**src/rtl/lif_pkg.sv**
```systemverilog
// lif_pkg: shared types and helpers for the leaky integrate-and-fire stage.
//
// Contents:
//   lif_state_t   - integration / refractory state of the neuron
//   DEFAULT_N     - default membrane width
//   LEAK_EN       - 1 when the build macro LIF_LEAK_EN is defined, else 0
//   lif_saturate  - clamps an (n+1)-bit adder sum to n bits
//   lif_leak      - applies x - (x >> shift) when leak is enabled
//
// Optional feature macro: LIF_LEAK_EN (enables membrane leak).
package lif_pkg;

  localparam int DEFAULT_N = 4;

  // Leak is resolved once here so every user sees the same build choice.
`ifdef LIF_LEAK_EN
  localparam bit LEAK_EN = 1'b1;
`else
  localparam bit LEAK_EN = 1'b0;
`endif

  typedef enum logic {
    INTEG   = 1'b0,
    REFRACT = 1'b1
  } lif_state_t;

  // The adder carry (bit n) means the true sum no longer fits, so the
  // membrane pins at full scale instead of wrapping around.
  function automatic logic [31:0] lif_saturate(input logic [32:0] sum,
                                               input int unsigned n);
    logic [31:0] mask;
    mask = (32'd1 << n) - 32'd1;
    if (((sum >> n) & 33'd1) != 33'd0)
      return mask;
    else
      return sum[31:0] & mask;
  endfunction

  // x - (x >> shift) can never go below zero because the shifted term
  // is never larger than x itself.
  function automatic logic [31:0] lif_leak(input logic [31:0] x,
                                           input int unsigned shift,
                                           input bit en);
    if (en)
      return x - (x >> shift);
    else
      return x;
  endfunction

endpackage

```
**src/rtl/lif_refrac_timer.sv**
```systemverilog
// lif_refrac_timer: loadable down-counter that measures the refractory
// period in neuron time steps.
//
// Ports:
//   clk      - clock, rising edge
//   rst      - synchronous active-high reset, clears the count
//   load     - loads load_val (has priority over dec)
//   load_val - value loaded on load
//   dec      - decrements the count by one, stopping at zero
//   count    - current count
//   zero     - high when count is zero
module lif_refrac_timer #(
  parameter int W = 2
) (
  input  logic         clk,
  input  logic         rst,
  input  logic         load,
  input  logic [W-1:0] load_val,
  input  logic         dec,
  output logic [W-1:0] count,
  output logic         zero
);

  // Load wins over decrement; decrement stops at zero so a stray dec
  // can never wrap the counter back to full scale.
  always_ff @(posedge clk) begin
    if (rst)
      count <= '0;
    else if (load)
      count <= load_val;
    else if (dec && (count != '0))
      count <= count - W'(1);
  end

  assign zero = (count == '0);

endmodule

```
**src/rtl/lif_membrane_stage.sv**
```systemverilog
// lif_membrane_stage: registered membrane-potential stage of a leaky
// integrate-and-fire neuron. Consumes the (N+1)-bit sum of an external
// adder whose A operand is mem_out and whose B operand is the synaptic
// current; saturates, optionally leaks, thresholds and fires.
//
// Ports:
//   clk         - clock, rising edge
//   rst         - synchronous active-high reset
//   step_valid  - one-cycle strobe marking a time step
//   sum_in      - adder sum, bit N is the carry
//   thresh      - firing threshold, sampled with step_valid
//   mem_out     - registered membrane potential (feeds adder A)
//   spike       - one-cycle spike pulse
//   sat         - one-cycle pulse when the sum saturated
//   refrac      - high while in the refractory state
//   spike_count - saturating count of spikes since reset
//
// Optional feature macro: LIF_LEAK_EN (applies x - (x >> LEAK_SHIFT)).
import lif_pkg::*;

module lif_membrane_stage #(
  parameter int N            = DEFAULT_N,
  parameter int REFRAC_STEPS = 2,
  parameter int LEAK_SHIFT   = 2,
  parameter int CNT_W        = 8
) (
  input  logic             clk,
  input  logic             rst,
  input  logic             step_valid,
  input  logic [N:0]       sum_in,
  input  logic [N-1:0]     thresh,
  output logic [N-1:0]     mem_out,
  output logic             spike,
  output logic             sat,
  output logic             refrac,
  output logic [CNT_W-1:0] spike_count
);

  localparam int TW = (REFRAC_STEPS > 0) ? $clog2(REFRAC_STEPS + 1) : 1;

  lif_state_t    state;
  logic [N-1:0]  sat_val;
  logic [N-1:0]  leak_val;
  logic          fire;
  logic          timer_load;
  logic          timer_dec;
  logic [TW-1:0] timer_count;
  logic          timer_zero;
  logic          refrac_last;

  // Datapath ahead of the membrane register: clamp, leak, then compare.
  always_comb begin
    sat_val  = N'(lif_saturate(33'(sum_in), N));
    leak_val = N'(lif_leak(32'(sat_val), LEAK_SHIFT, LEAK_EN));
    fire     = (leak_val >= thresh);
  end

  // The timer is armed by a firing step and counts down on each
  // refractory step; the step that brings it to zero is the last one.
  always_comb begin
    timer_load  = step_valid && (state == INTEG) && fire && (REFRAC_STEPS > 0);
    timer_dec   = step_valid && (state == REFRACT);
    refrac_last = (timer_count == TW'(1)) || timer_zero;
  end

  lif_refrac_timer #(
    .W(TW)
  ) u_timer (
    .clk      (clk),
    .rst      (rst),
    .load     (timer_load),
    .load_val (TW'(REFRAC_STEPS)),
    .dec      (timer_dec),
    .count    (timer_count),
    .zero     (timer_zero)
  );

  // Neuron state machine. spike and sat are pulses, so they clear on
  // every cycle unless a step sets them; everything else holds between
  // steps. During refractory the sum is ignored and the membrane is
  // kept at rest.
  always_ff @(posedge clk) begin
    if (rst) begin
      state       <= INTEG;
      mem_out     <= '0;
      spike       <= 1'b0;
      sat         <= 1'b0;
      spike_count <= '0;
    end else begin
      spike <= 1'b0;
      sat   <= 1'b0;
      if (step_valid) begin
        case (state)
          INTEG: begin
            sat <= sum_in[N];
            if (fire) begin
              mem_out <= '0;
              spike   <= 1'b1;
              if (spike_count != '1)
                spike_count <= spike_count + CNT_W'(1);
              if (REFRAC_STEPS > 0)
                state <= REFRACT;
            end else begin
              mem_out <= leak_val;
            end
          end
          REFRACT: begin
            mem_out <= '0;
            if (refrac_last)
              state <= INTEG;
          end
          default: state <= INTEG;
        endcase
      end
    end
  end

  assign refrac = (state == REFRACT);

endmodule

```
**config.mk**
```make
export PLATFORM = ihp-sg13g2
export DESIGN_NAME = lif_membrane_stage
export DESIGN_NICKNAME = d
export VERILOG_FILES = /design/src/rtl/lif_pkg.sv /design/src/rtl/lif_refrac_timer.sv /design/src/rtl/lif_membrane_stage.sv
export SDC_FILE = /design/constraint.sdc
export NUM_CORES = 1
export LEC_CHECK = 0
export ABC_CLOCK_PERIOD_IN_PS = 1800
export BUFFER_PORTS_ARGS = -buffer_cell sg13g2_buf_2
export CORE_MARGIN = 35
export CORE_UTILIZATION = 45
export DETAILED_ROUTE_END_ITERATION = 7
export PLACE_DENSITY = 0.68
export SETUP_SLACK_MARGIN = 0.1
export SLEW_MARGIN = 20
export SYNTH_ARGS = -nofsm -noshare
export SYNTH_HDL_FRONTEND = slang
export SYNTH_HIERARCHICAL = 1
export SYNTH_SLANG_ARGS = --single-unit
```
**constraint.sdc**
```tcl
create_clock -name clk -period 1.8 [get_ports clk]
set_input_delay 0.36 -clock clk [delete_from_list [all_inputs] [get_ports clk]]
set_output_delay 0.36 -clock clk [all_outputs]
set_load 0.01 [all_outputs]
```
* Yosys cells after proc, flatten, opt, wreduce, memory -nomap -nowiden
Cells that the tools add are included.
Storage, ports and cells: flip-flop bits (word level) 17, latch bits 0, memory bits (writable) 0, memory bits (read-only) 0, input port bits 12, output and inout bits 15, word-level logic and storage cells 33, memories kept 0
Cells by class: $add $sub $neg 2, multiply operators 0, div/mod/pow operators 0, magnitude comparators 1, eq/ne operators 2, shift operators 0, muxes and demuxes 8, bitwise gates (word level) 2, reduce and logical (&&, ||, !) cells 11
Operators by type and width (count):
- adder 8 x 1 -> 8 bit (second input constant) | 1
- 2-to-1 mux 4 bit | 2
- inequality test 8 bit (second input constant) | 1
- case mux 4 bit (2 select lines) | 1
- greater-or-equal comparator 4 bit | 1
- logical AND 1 bit | 4
- 2-to-1 mux 2 bit | 2
- AND reduction 4 bit | 1
- nonzero test 2 bit | 2
- OR reduction 3 bit | 1
- equality test 2 x 1 -> 1 bit (second input constant) | 1
- logical NOT 2 bit | 1
- 2-to-1 mux 1 bit | 2
- inverter 1 bit | 2
- case mux 1 bit (2 select lines) | 1
- OR reduction 2 bit | 1
- subtractor 2 x 1 -> 2 bit (second input constant) | 1
- logical OR 1 bit | 1

* Longest topological paths before layout
Gate-level depths: netlist of run 1.
depth after elaboration 4, depth in mapped cells 10, gate-level depth less buffers 8

* Hierarchy
Netlist of run 1, hierarchy kept.
Modules (own cells, without submodules):
- lif_membrane_stage | instances 1, cells each 120, area an instance 1781.6 um^2
- lif_refrac_timer | instances 1, cells each 13, area an instance 195.9 um^2

* Least setup slack after synthesis of run 1
Ideal clock, no wire load.
path type in2reg, from input sum_in[4], to register u_timer.count[0], library setup time 0.138 ns, arrival time 1.158 ns, path slack 0.504 ns, cell stages on the path 9, buffers on the path 2, cell sequence buf_16 -> nor3_2 -> a22oi_1 -> a22oi_1 -> buf_4 -> o21ai_1 -> inv_1 -> a21oi_1 -> a221oi_1
On the way: cells in the longest elaborated chain, start to end 4
Ends and longest elaborated chain:
- start, declared | line lif_membrane_stage.sv:30 | input logic [N:0] sum_in,
- 2-to-1 mux 4 bit | line lif_pkg.sv:33 | if (((sum >> n) & 33'd1) != 33'd0)
- greater-or-equal comparator 4 bit | line lif_membrane_stage.sv:55 | fire = (leak_val >= thresh);
- logical AND 1 bit | line lif_membrane_stage.sv:61 | timer_load = step_valid && (state == INTEG) && fire && (REFRAC_STEPS > 0);
- net timer_load | line lif_membrane_stage.sv:45 | logic timer_load;
- OR reduction 2 bit (no source line)
- end signal, assigned | line lif_refrac_timer.sv:30 | count <= load_val;
- end signal, assigned | line lif_refrac_timer.sv:32 | count <= count - W'(1);
- end, declared | line lif_refrac_timer.sv:20 | output logic [W-1:0] count,
The timed path passes the listed nets, and every way through them passes these cells. A chain may end at the register's enable or synchronous reset.

* Final worst setup path of run 1
from input sum_in[4], to register spike_count[6]
On the way: cells in the longest elaborated chain, start to end 3
Ends and longest elaborated chain:
- 2-to-1 mux 4 bit | line lif_pkg.sv:33
- greater-or-equal comparator 4 bit | line lif_membrane_stage.sv:55
- AND reduction 4 bit (no source line)
- end signal, assigned | line lif_membrane_stage.sv:100 | spike_count <= spike_count + CNT_W'(1);
- end, declared | line lif_membrane_stage.sv:36 | output logic [CNT_W-1:0] spike_count
Every way passes these cells.

==> flow_summary.ini, run 1 <==
[outcome]
status = finished, final reports clean

[route]
drc = 0
routed-via-count = 951
viasPerCell = 5.197
ant_nets = 0
drt-pass1-iter-count = 4
wl_per_cell_microns = 21.57
drt_wl_total_microns = 3948
dr.first_iter.drc_count = 44

[placed_design]
dp.cells = 175
port_buffers = 26
finalWeightedCongestion = 0.5139
dp_hpwl_microns = 3232

[grt]
grt_antenna_before_repair = 0
grt_first_pass_wirelength_microns = 5997
grt_overflow = 0
grt_pass1_vias = 952
grt_max_degree = 9
grt.total_usage_pct = 3.015

[cts]
clk_pin_slew_worst_paths_ps = 70
clock_sinks = 17
cts_tree = built
cts_hold_buf = 0
cts-root-buf = buf_2
clockBufferDepth = 2
clkLatencyLatePin_ps = 200
ctsResizeCount = 0
cts_buffers = 5
cts_setup_buffers = 0
cts_htree_levels = 2

[timing]
fmax_mhz = 748.8
tightest_slew_ps = 205.2
hold_viol_final = 0
fanout_violations = 0
finalCritPeriodShare_pct = 74.20
setup_violations = 0
fin_setup_tns_ps = 0
skew_ps = 11.50
max_slew_margin_pct = 91.82
rsz0062_at_grt = false
drv_slew = 0
timing.final.crit_period_ps = 1336

[worst_setup_path]
crit_path_end_kind = register
path_class = in2reg
crit_required_ps = 1840
critical_path.max_fanout = 8
arrival_ps = 1380
worst_setup_path_start_kind = input port

[layout]
stdcell_count = 183
seq_area_sq_um = 832.8
diodes = 0
syn2layout_area_growth_pct = 17.52
layout.nets = 194
multi_input_area_sq_um = 965.3
layout_common_cells = buf_2, nor2_1, tiehi, dfrbpq_1, o21ai_1
drive_gt1_share_pct = 19.67
fillerInstances = 237
layout_commonest_cell = buf_2
fin_util_pct = 58.02

[synthesis]
synth_compound_area_share_pct = 15.22
synth_seq_cells = 17
yosys.area_share.simple_pct = 28.26
netlist.area_leader.share_pct = 42.11
synthXorXnorAreaFrac_pct = 0.7340
muxShareOfSynthArea_pct = 4.588
avgSynthCellArea_sq_um = 14.87
yosysUniqueCellTypes = 27
ys_seq_area_share_pct = 42.11
synth_comb_area_leader = simple AND/OR/NAND/NOR gates
syn_area_sq_um = 1978
synth_area_leaders = dfrbpq_1, nor2_1, o21ai_1, mux2_1, nor2b_1
synth_area_leader_cell = dfrbpq_1
synthCells = 133
yosys_warnings = 4

[pwr]
power_frac_clock_pct = 19.1
power_density_nw_per_um2 = 335.1
intPower_w = 0.0006292
vdd_drop_max_v = 0.002112
p_switching_w = 0.0001497
sequentialPowerShare_pct = 69.0
p_sw_share_pct = 19.21
power_leakage_nw = 111.2
pwr-share-comb_pct = 11.9

[floorplan]
fp-row-count = 16
die_width_microns = 136.3
initial_core_util_pct = 49.37
io_pins = 27
nWellTaps = 0
core_area_sq_um = 4006
die_h_microns = 136.3
die-area_sq_um = 18580

[min_path]
hp-class = reg2reg

[run]
drv_cap = 0
==> final timing paths <==
check | startpoint | to | slack (ps) | cells past startpoint
max | sum_in[4] | spike_count[6] | 460 | 8
min | mem_out[2] | mem_out[2] | 290 | 2
max reg2reg | spike_count[0] | spike_count[6] | 740 | 5
min reg2reg | mem_out[2] | mem_out[2] | 290 | 2
==> registers in the layout, indices dropped and copies added, names as in the netlist <==
name / flops
spike_count: 8
mem_out: 4
u_timer/count: 2
refrac: 1
sat: 1
spike: 1
==> layer usage <==
| layer | track usage (%) | share of wire (%) | routed length, microns |
|---|---|---|---|
| Metal5 | 0 | 0 | 0 |
| Metal2 | 7.761 | 58 | 2298 |
| Metal4 | 0 | 0.99 | 39 |
| Metal3 | 4.636 | 41 | 1610 |
==> kinds of logic after synthesis <==
group           count (synthesis)
flops                          17
mux                             5
buf+inv                        15
other cells                     3
compound gates                 30
xor+xnor                        1
simple gates                   62
==> area by class of cell <==
cell class | instances | share of cell area, %
tie cells | 19 | 5.933
flip-flops and latches | 17 | 35.83
multi-input cells | 98 | 41.53
repair buffers | 31 | 11.71
clock buffers | 5 | 1.952
inverters | 10 | 2.342
clock inverters | 3 | 0.7026
==> power groups by stage <==
stage	clock, W	sequential [W]	combinational (W)
after floorplan	0	0.000547	0.0000652
after global placement	0	0.000545	0.0000913
after detailed placement	0	0.000546	0.0000934
after CTS	0.000152	0.000538	0.0000943
after global routing	0.000170	0.000538	0.000105
final	0.000148	0.000537	0.0000931
==> through the flow <==
stage          hold slack (ps)  total power [W]  cell area (sq um)  setup slack, ps
3_3_place_gp             273.7        0.0006368               2263            300.8
6_report                 293.0        0.0007789               2324            464.5
2_1_floorplan            287.4        0.0006118               2094            504.2
3_5_place_dp             278.2        0.0006395               2263            265.0
4_1_cts                  296.7        0.0007835               2324            449.8
5_1_grt                  310.1        0.0008131               2324            366.9
==> critical path, stage by stage <==
cell	delay, ps
buf_2	90
buf_1	110
nor3_2	100
a22oi_1	100
a22oi_1	160
buf_1	200
o21ai_1	90
a221oi_1	160
==> Yosys cell counts <==
cell / instances
nor2_1: 20
dfrbpq_1: 17
o21ai_1: 16
inv_1: 10
nor2b_1: 9
a21oi_1: 6
nand2_1: 6
mux2_1: 5
nand2b_1: 5
a221oi_1: 4
a22oi_1: 4
and2_1: 4
buf_4: 4
nand3_1: 4
nor3_1: 4
nand4_1: 2
nor3_2: 2
tiehi: 2
and4_1: 1
buf_16: 1
nand3b_1: 1
nor4_1: 1
or2_2: 1
or3_2: 1
or4_2: 1
tielo: 1
xnor2_1: 1
Power figures use the tool's default switching activity.
==> run 2: changes to the inputs <==
- ABC_CLOCK_PERIOD_IN_PS: 1800 -> 1260
- clock period: 1.8 -> 1.26 ns (I/O delays scaled with it)
==> flow_summary.ini, run 2 (synthesis results as in run 1) <==
[timing]
tightest_slew_ps = 207.5
drv_slew = 0
setup_violations = 0
fmax_mhz = 937.8
skew_ps = 8.370
fanout_violations = 0
max_slew_margin_pct = 91.73
timing.final.crit_period_ps = 1066
hold_viol_final = 0
rsz0062_at_grt = false
finalCritPeriodShare_pct = 84.63

[cts]
clock_sinks = 17
cts-root-buf = buf_2
clkLatencyLatePin_ps = 190
cts_buffers = 5
cts_htree_levels = 2
ctsResizeCount = 0
clk_pin_slew_worst_paths_ps = 60
cts_setup_buffers = 0
cts_hold_buf = 0
clockBufferDepth = 2
cts_tree = built

[worst_setup_path]
arrival_ps = 1110
crit_required_ps = 1310
path_class = in2reg
slowest_stage = or2_2
cpPeakStageDelay_ps = 150
critPathBufInv = 2
worst_setup_path_start_kind = input port
critical_path.max_fanout = 8
crit_family = compound AO/OA/AOI/OAI gates
crit_path_end_kind = register
path_cells = buf_2 > xnor2_1 > a22oi_1 > a22oi_1 > buf_2 > or2_2 > a221oi_1

[grt]
grt_max_degree = 9
grt.total_usage_pct = 3.059
grt_antenna_before_repair = 0
grt_first_pass_wirelength_microns = 6177
grt_overflow = 0
grt_pass1_vias = 1008

[pwr]
power_leakage_nw = 109.5
vdd_drop_max_v = 0.002485
power_density_nw_per_um2 = 473.6
totalPowerFinal_w = 0.001120

[route]
drt-pass1-iter-count = 3
drt_wl_total_microns = 3964
viasPerCell = 5.181
routed-via-count = 974
wl_per_cell_microns = 21.09
dr.first_iter.drc_count = 41
ant_nets = 0
drc = 0

[floorplan]
die-area_sq_um = 18580
initial_core_util_pct = 49.37
die_h_microns = 136.3
nWellTaps = 0
io_pins = 27
die_width_microns = 136.3
fp-row-count = 16
core_area_sq_um = 4006

[placed_design]
dp_hpwl_microns = 3288
port_buffers = 26
finalWeightedCongestion = 0.5115

[layout]
syn2layout_area_growth_pct = 19.54
largest_register = spike_count
layout.nets = 199
drive_gt1_share_pct = 20.21
seq_area_sq_um = 832.8
layout_common_cells = buf_2, nor2_1, tiehi, dfrbpq_1, o21ai_1
largest_register_ffs = 8
fillerInstances = 238
layout_commonest_cell = buf_2
multi_input_area_sq_um = 965.3
top_regs = spike_count: 8 flops, mem_out: 4 flops, u_timer/count: 2 flops
diodes = 0
fin_util_pct = 59.01

[outcome]
status = finished, final reports clean

[min_path]
hp-class = in2reg

[run]
drv_cap = 0
## run 2: final cells by class
cell class	instances	share of cell area, %
sequential	17	35.23
clock inverter	3	0.6907
tie	19	5.833
clock buffer	5	1.919
timing repair buffer	36	13.20
multi-input combinational	98	40.83
inverter	10	2.302
## run 2: per-stage QoR
step	worst slack, ps	cell area, sq um	std cells	hold slack [ps]	TNS, ps
3_5_place_dp	-3.797	2295	179	280.6	-3.797
4_1_cts	199.8	2357	187	222.0	0
3_3_place_gp	28.17	2295	179	273.9	0
2_1_floorplan	94.60	2094	149	287.4	0
6_report	193.7	2364	188	227.2	0
5_1_grt	109.3	2364	188	213.1	0
## run 2: final timing paths
path	startpoint	to	slack [ps]	depth (start not counted)
setup / recovery	thresh[2]	spike_count[5]	190	7
hold / removal	rst	mem_out[3]	230	2
setup reg to reg	spike_count[3]	spike_count[6]	210	5
hold reg to reg	mem_out[0]	mem_out[0]	300	2
## run 2: where the power goes
part / switching [W] / internal, W / total [W]
combinational: 0.0000782 / 0.0000627 / 0.000141
sequential: 0.0000126 / 0.000755 / 0.000768
clock: 0.000125 / 0.0000860 / 0.000211
total: 0.000216 / 0.000904 / 0.00112
## run 2: worst register-to-register path, stage delays in order (launching register included)
cell and delay (ps):
dfrbpq_1 250, and4_1 200, nand3_1 160, nor2_1 90, o21ai_1 70, a221oi_1 150
## run 2: per-layer routing
metal / up-vias / track usage (%) / wire length [microns]
Metal5: - / 0 / 0
Metal4: 0 / 0 / 0
Metal3: 0 / 4.850 / 1663
Metal2: 416 / 7.687 / 2301
Metal1: 558 / - / -
==> run 3: changes to the inputs <==
- ABC_CLOCK_PERIOD_IN_PS: 1260 -> 850
- PLACE_DENSITY: 0.68 -> 0.71
- clock period: 1.26 -> 0.85 ns (I/O delays scaled with it)
==> flow_summary.ini, run 3 (synthesis results as in run 1) <==
[outcome]
status = finished, violations left
failed_checks = setup timing

[worst_setup_path]
critical_path.max_fanout = 3
crit_required_ps = 930
path_class = reg2reg
worst_setup_path_start_kind = register
crit_path_end_kind = register
slowest_stage = dfrbpq_2
arrival_ps = 1090
path_cells = and4_1 > nand3_1 > buf_2 > buf_1 > nor2b_1 > a221oi_1
crit_family = simple AND/OR/NAND/NOR gates
critPathBufInv = 2
cpPeakStageDelay_ps = 200

[route]
wl_per_cell_microns = 22.89
ant_nets = 0
drt_wl_total_microns = 5288
routed-via-count = 1282
dr.first_iter.drc_count = 76
viasPerCell = 5.550
drc = 0
drt-pass1-iter-count = 4

[min_path]
hp-class = in2reg

[floorplan]
io_pins = 27
nWellTaps = 0
die_width_microns = 136.3
die-area_sq_um = 18580
fp-row-count = 16
core_area_sq_um = 4006
die_h_microns = 136.3
initial_core_util_pct = 49.37

[layout]
layout_commonest_cell = buf_1
layout.nets = 242
largest_register_ffs = 8
top_regs = spike_count: 8 flops, mem_out: 4 flops, u_timer/count: 2 flops
largest_register = spike_count
fin_util_pct = 75.86
layout_common_cells = buf_1, buf_2, nor2_1, tiehi, o21ai_1
drive_gt1_share_pct = 31.17
diodes = 0
syn2layout_area_growth_pct = 53.67

[cts]
clock_sinks = 17
clk_pin_slew_worst_paths_ps = 70
cts-root-buf = buf_2
cts_buffers = 5
cts_tree = built
clkLatencyLatePin_ps = 200
clockBufferDepth = 2
cts_hold_buf = 0
cts_htree_levels = 2

[pwr]
power_density_nw_per_um2 = 593.4
vdd_drop_max_v = 0.005178
power_leakage_nw = 84.54

[grt]
grt_overflow = 0
grt_max_degree = 9
grt_antenna_before_repair = 0
grt_first_pass_wirelength_microns = 8013
grt_pass1_vias = 1242
grt.total_usage_pct = 3.933

[timing]
finalWorstSetupSlack_ps = -160.6
fanout_violations = 0
rsz0062_at_grt = true
skew_ps = 8.423
finalCritPeriodShare_pct = 118.9
timing.final.crit_period_ps = 1011
drv_slew = 0
fmax_mhz = 989.5
fin_setup_tns_ps = -1541
setup_violations = 15
tightest_slew_ps = 168.9
hold_viol_final = 0
max_slew_margin_pct = 93.27

[placed_design]
finalWeightedCongestion = 0.5063
port_buffers = 26
dp_hpwl_microns = 3716

[run]
drv_cap = 0
-- run 3: cell types whose count changed in the layout (fill, tap and decap cells not counted), sizes merged --
cell,previous run,this run
buf,41,84
-- run 3: layout make-up --
cell class	instances	area (sq um)
repair buffers	79	909.0
tie cells	19	137.9
clock inverters	3	16.33
clock buffers	5	45.36
fillers	185	967.1
flip-flops and latches	17	845.5
multi-input cells	98	1029
inverters	10	56.25
-- run 3: metrics by stage --
step                      hold slack, ps  instance area (sq um)  instances  total power [W]  setup slack, ps
after CTS                          171.5                   2939        230         0.001771           -104.2
after global routing               160.8                   3039        231         0.001878           -201.6
after floorplan                    225.8                   2101        149         0.001298           -233.2
final                              177.7                   3039        231         0.001803           -160.6
after global placement             273.3                   2547        209         0.001392           -305.1
after detailed placement           276.9                   2547        209         0.001402           -353.2
-- run 3: tightest hold or removal path, stage by stage --
cell      delay [ps]
buf_2             70
buf_8             80
a221oi_1          30
-- run 3: worst paths after layout --
check / start / end / slack [ps] / depth (start not counted)
max reg2reg: spike_count[0] / spike_count[5] / -160 / 6
min: rst / u_timer/count[0] / 180 / 3
min reg2reg: mem_out[1] / mem_out[1] / 290 / 2
max: spike_count[0] / spike_count[5] / -160 / 6
-- run 3: routing by layer --
layer   global-route usage, %  wire (microns)
Metal5                      0               3
Metal4                 0.1730             288
Metal3                  5.512            1993
Metal2                  10.63            3004
-- run 3: timing repair --
action,4_1_cts,5_1_grt
setup endpoints to repair,24,25
setup buffers,13,1
pin swaps,22,4
gates resized for setup,33,11
-- run 3: report_power, final --
| part | internal (W) | switching [W] |
|---|---|---|
| clock | 0.000128 | 0.000203 |
| combinational | 0.000178 | 0.000157 |
| sequential | 0.00112 | 0.0000162 |
| total | 0.00143 | 0.000376 |
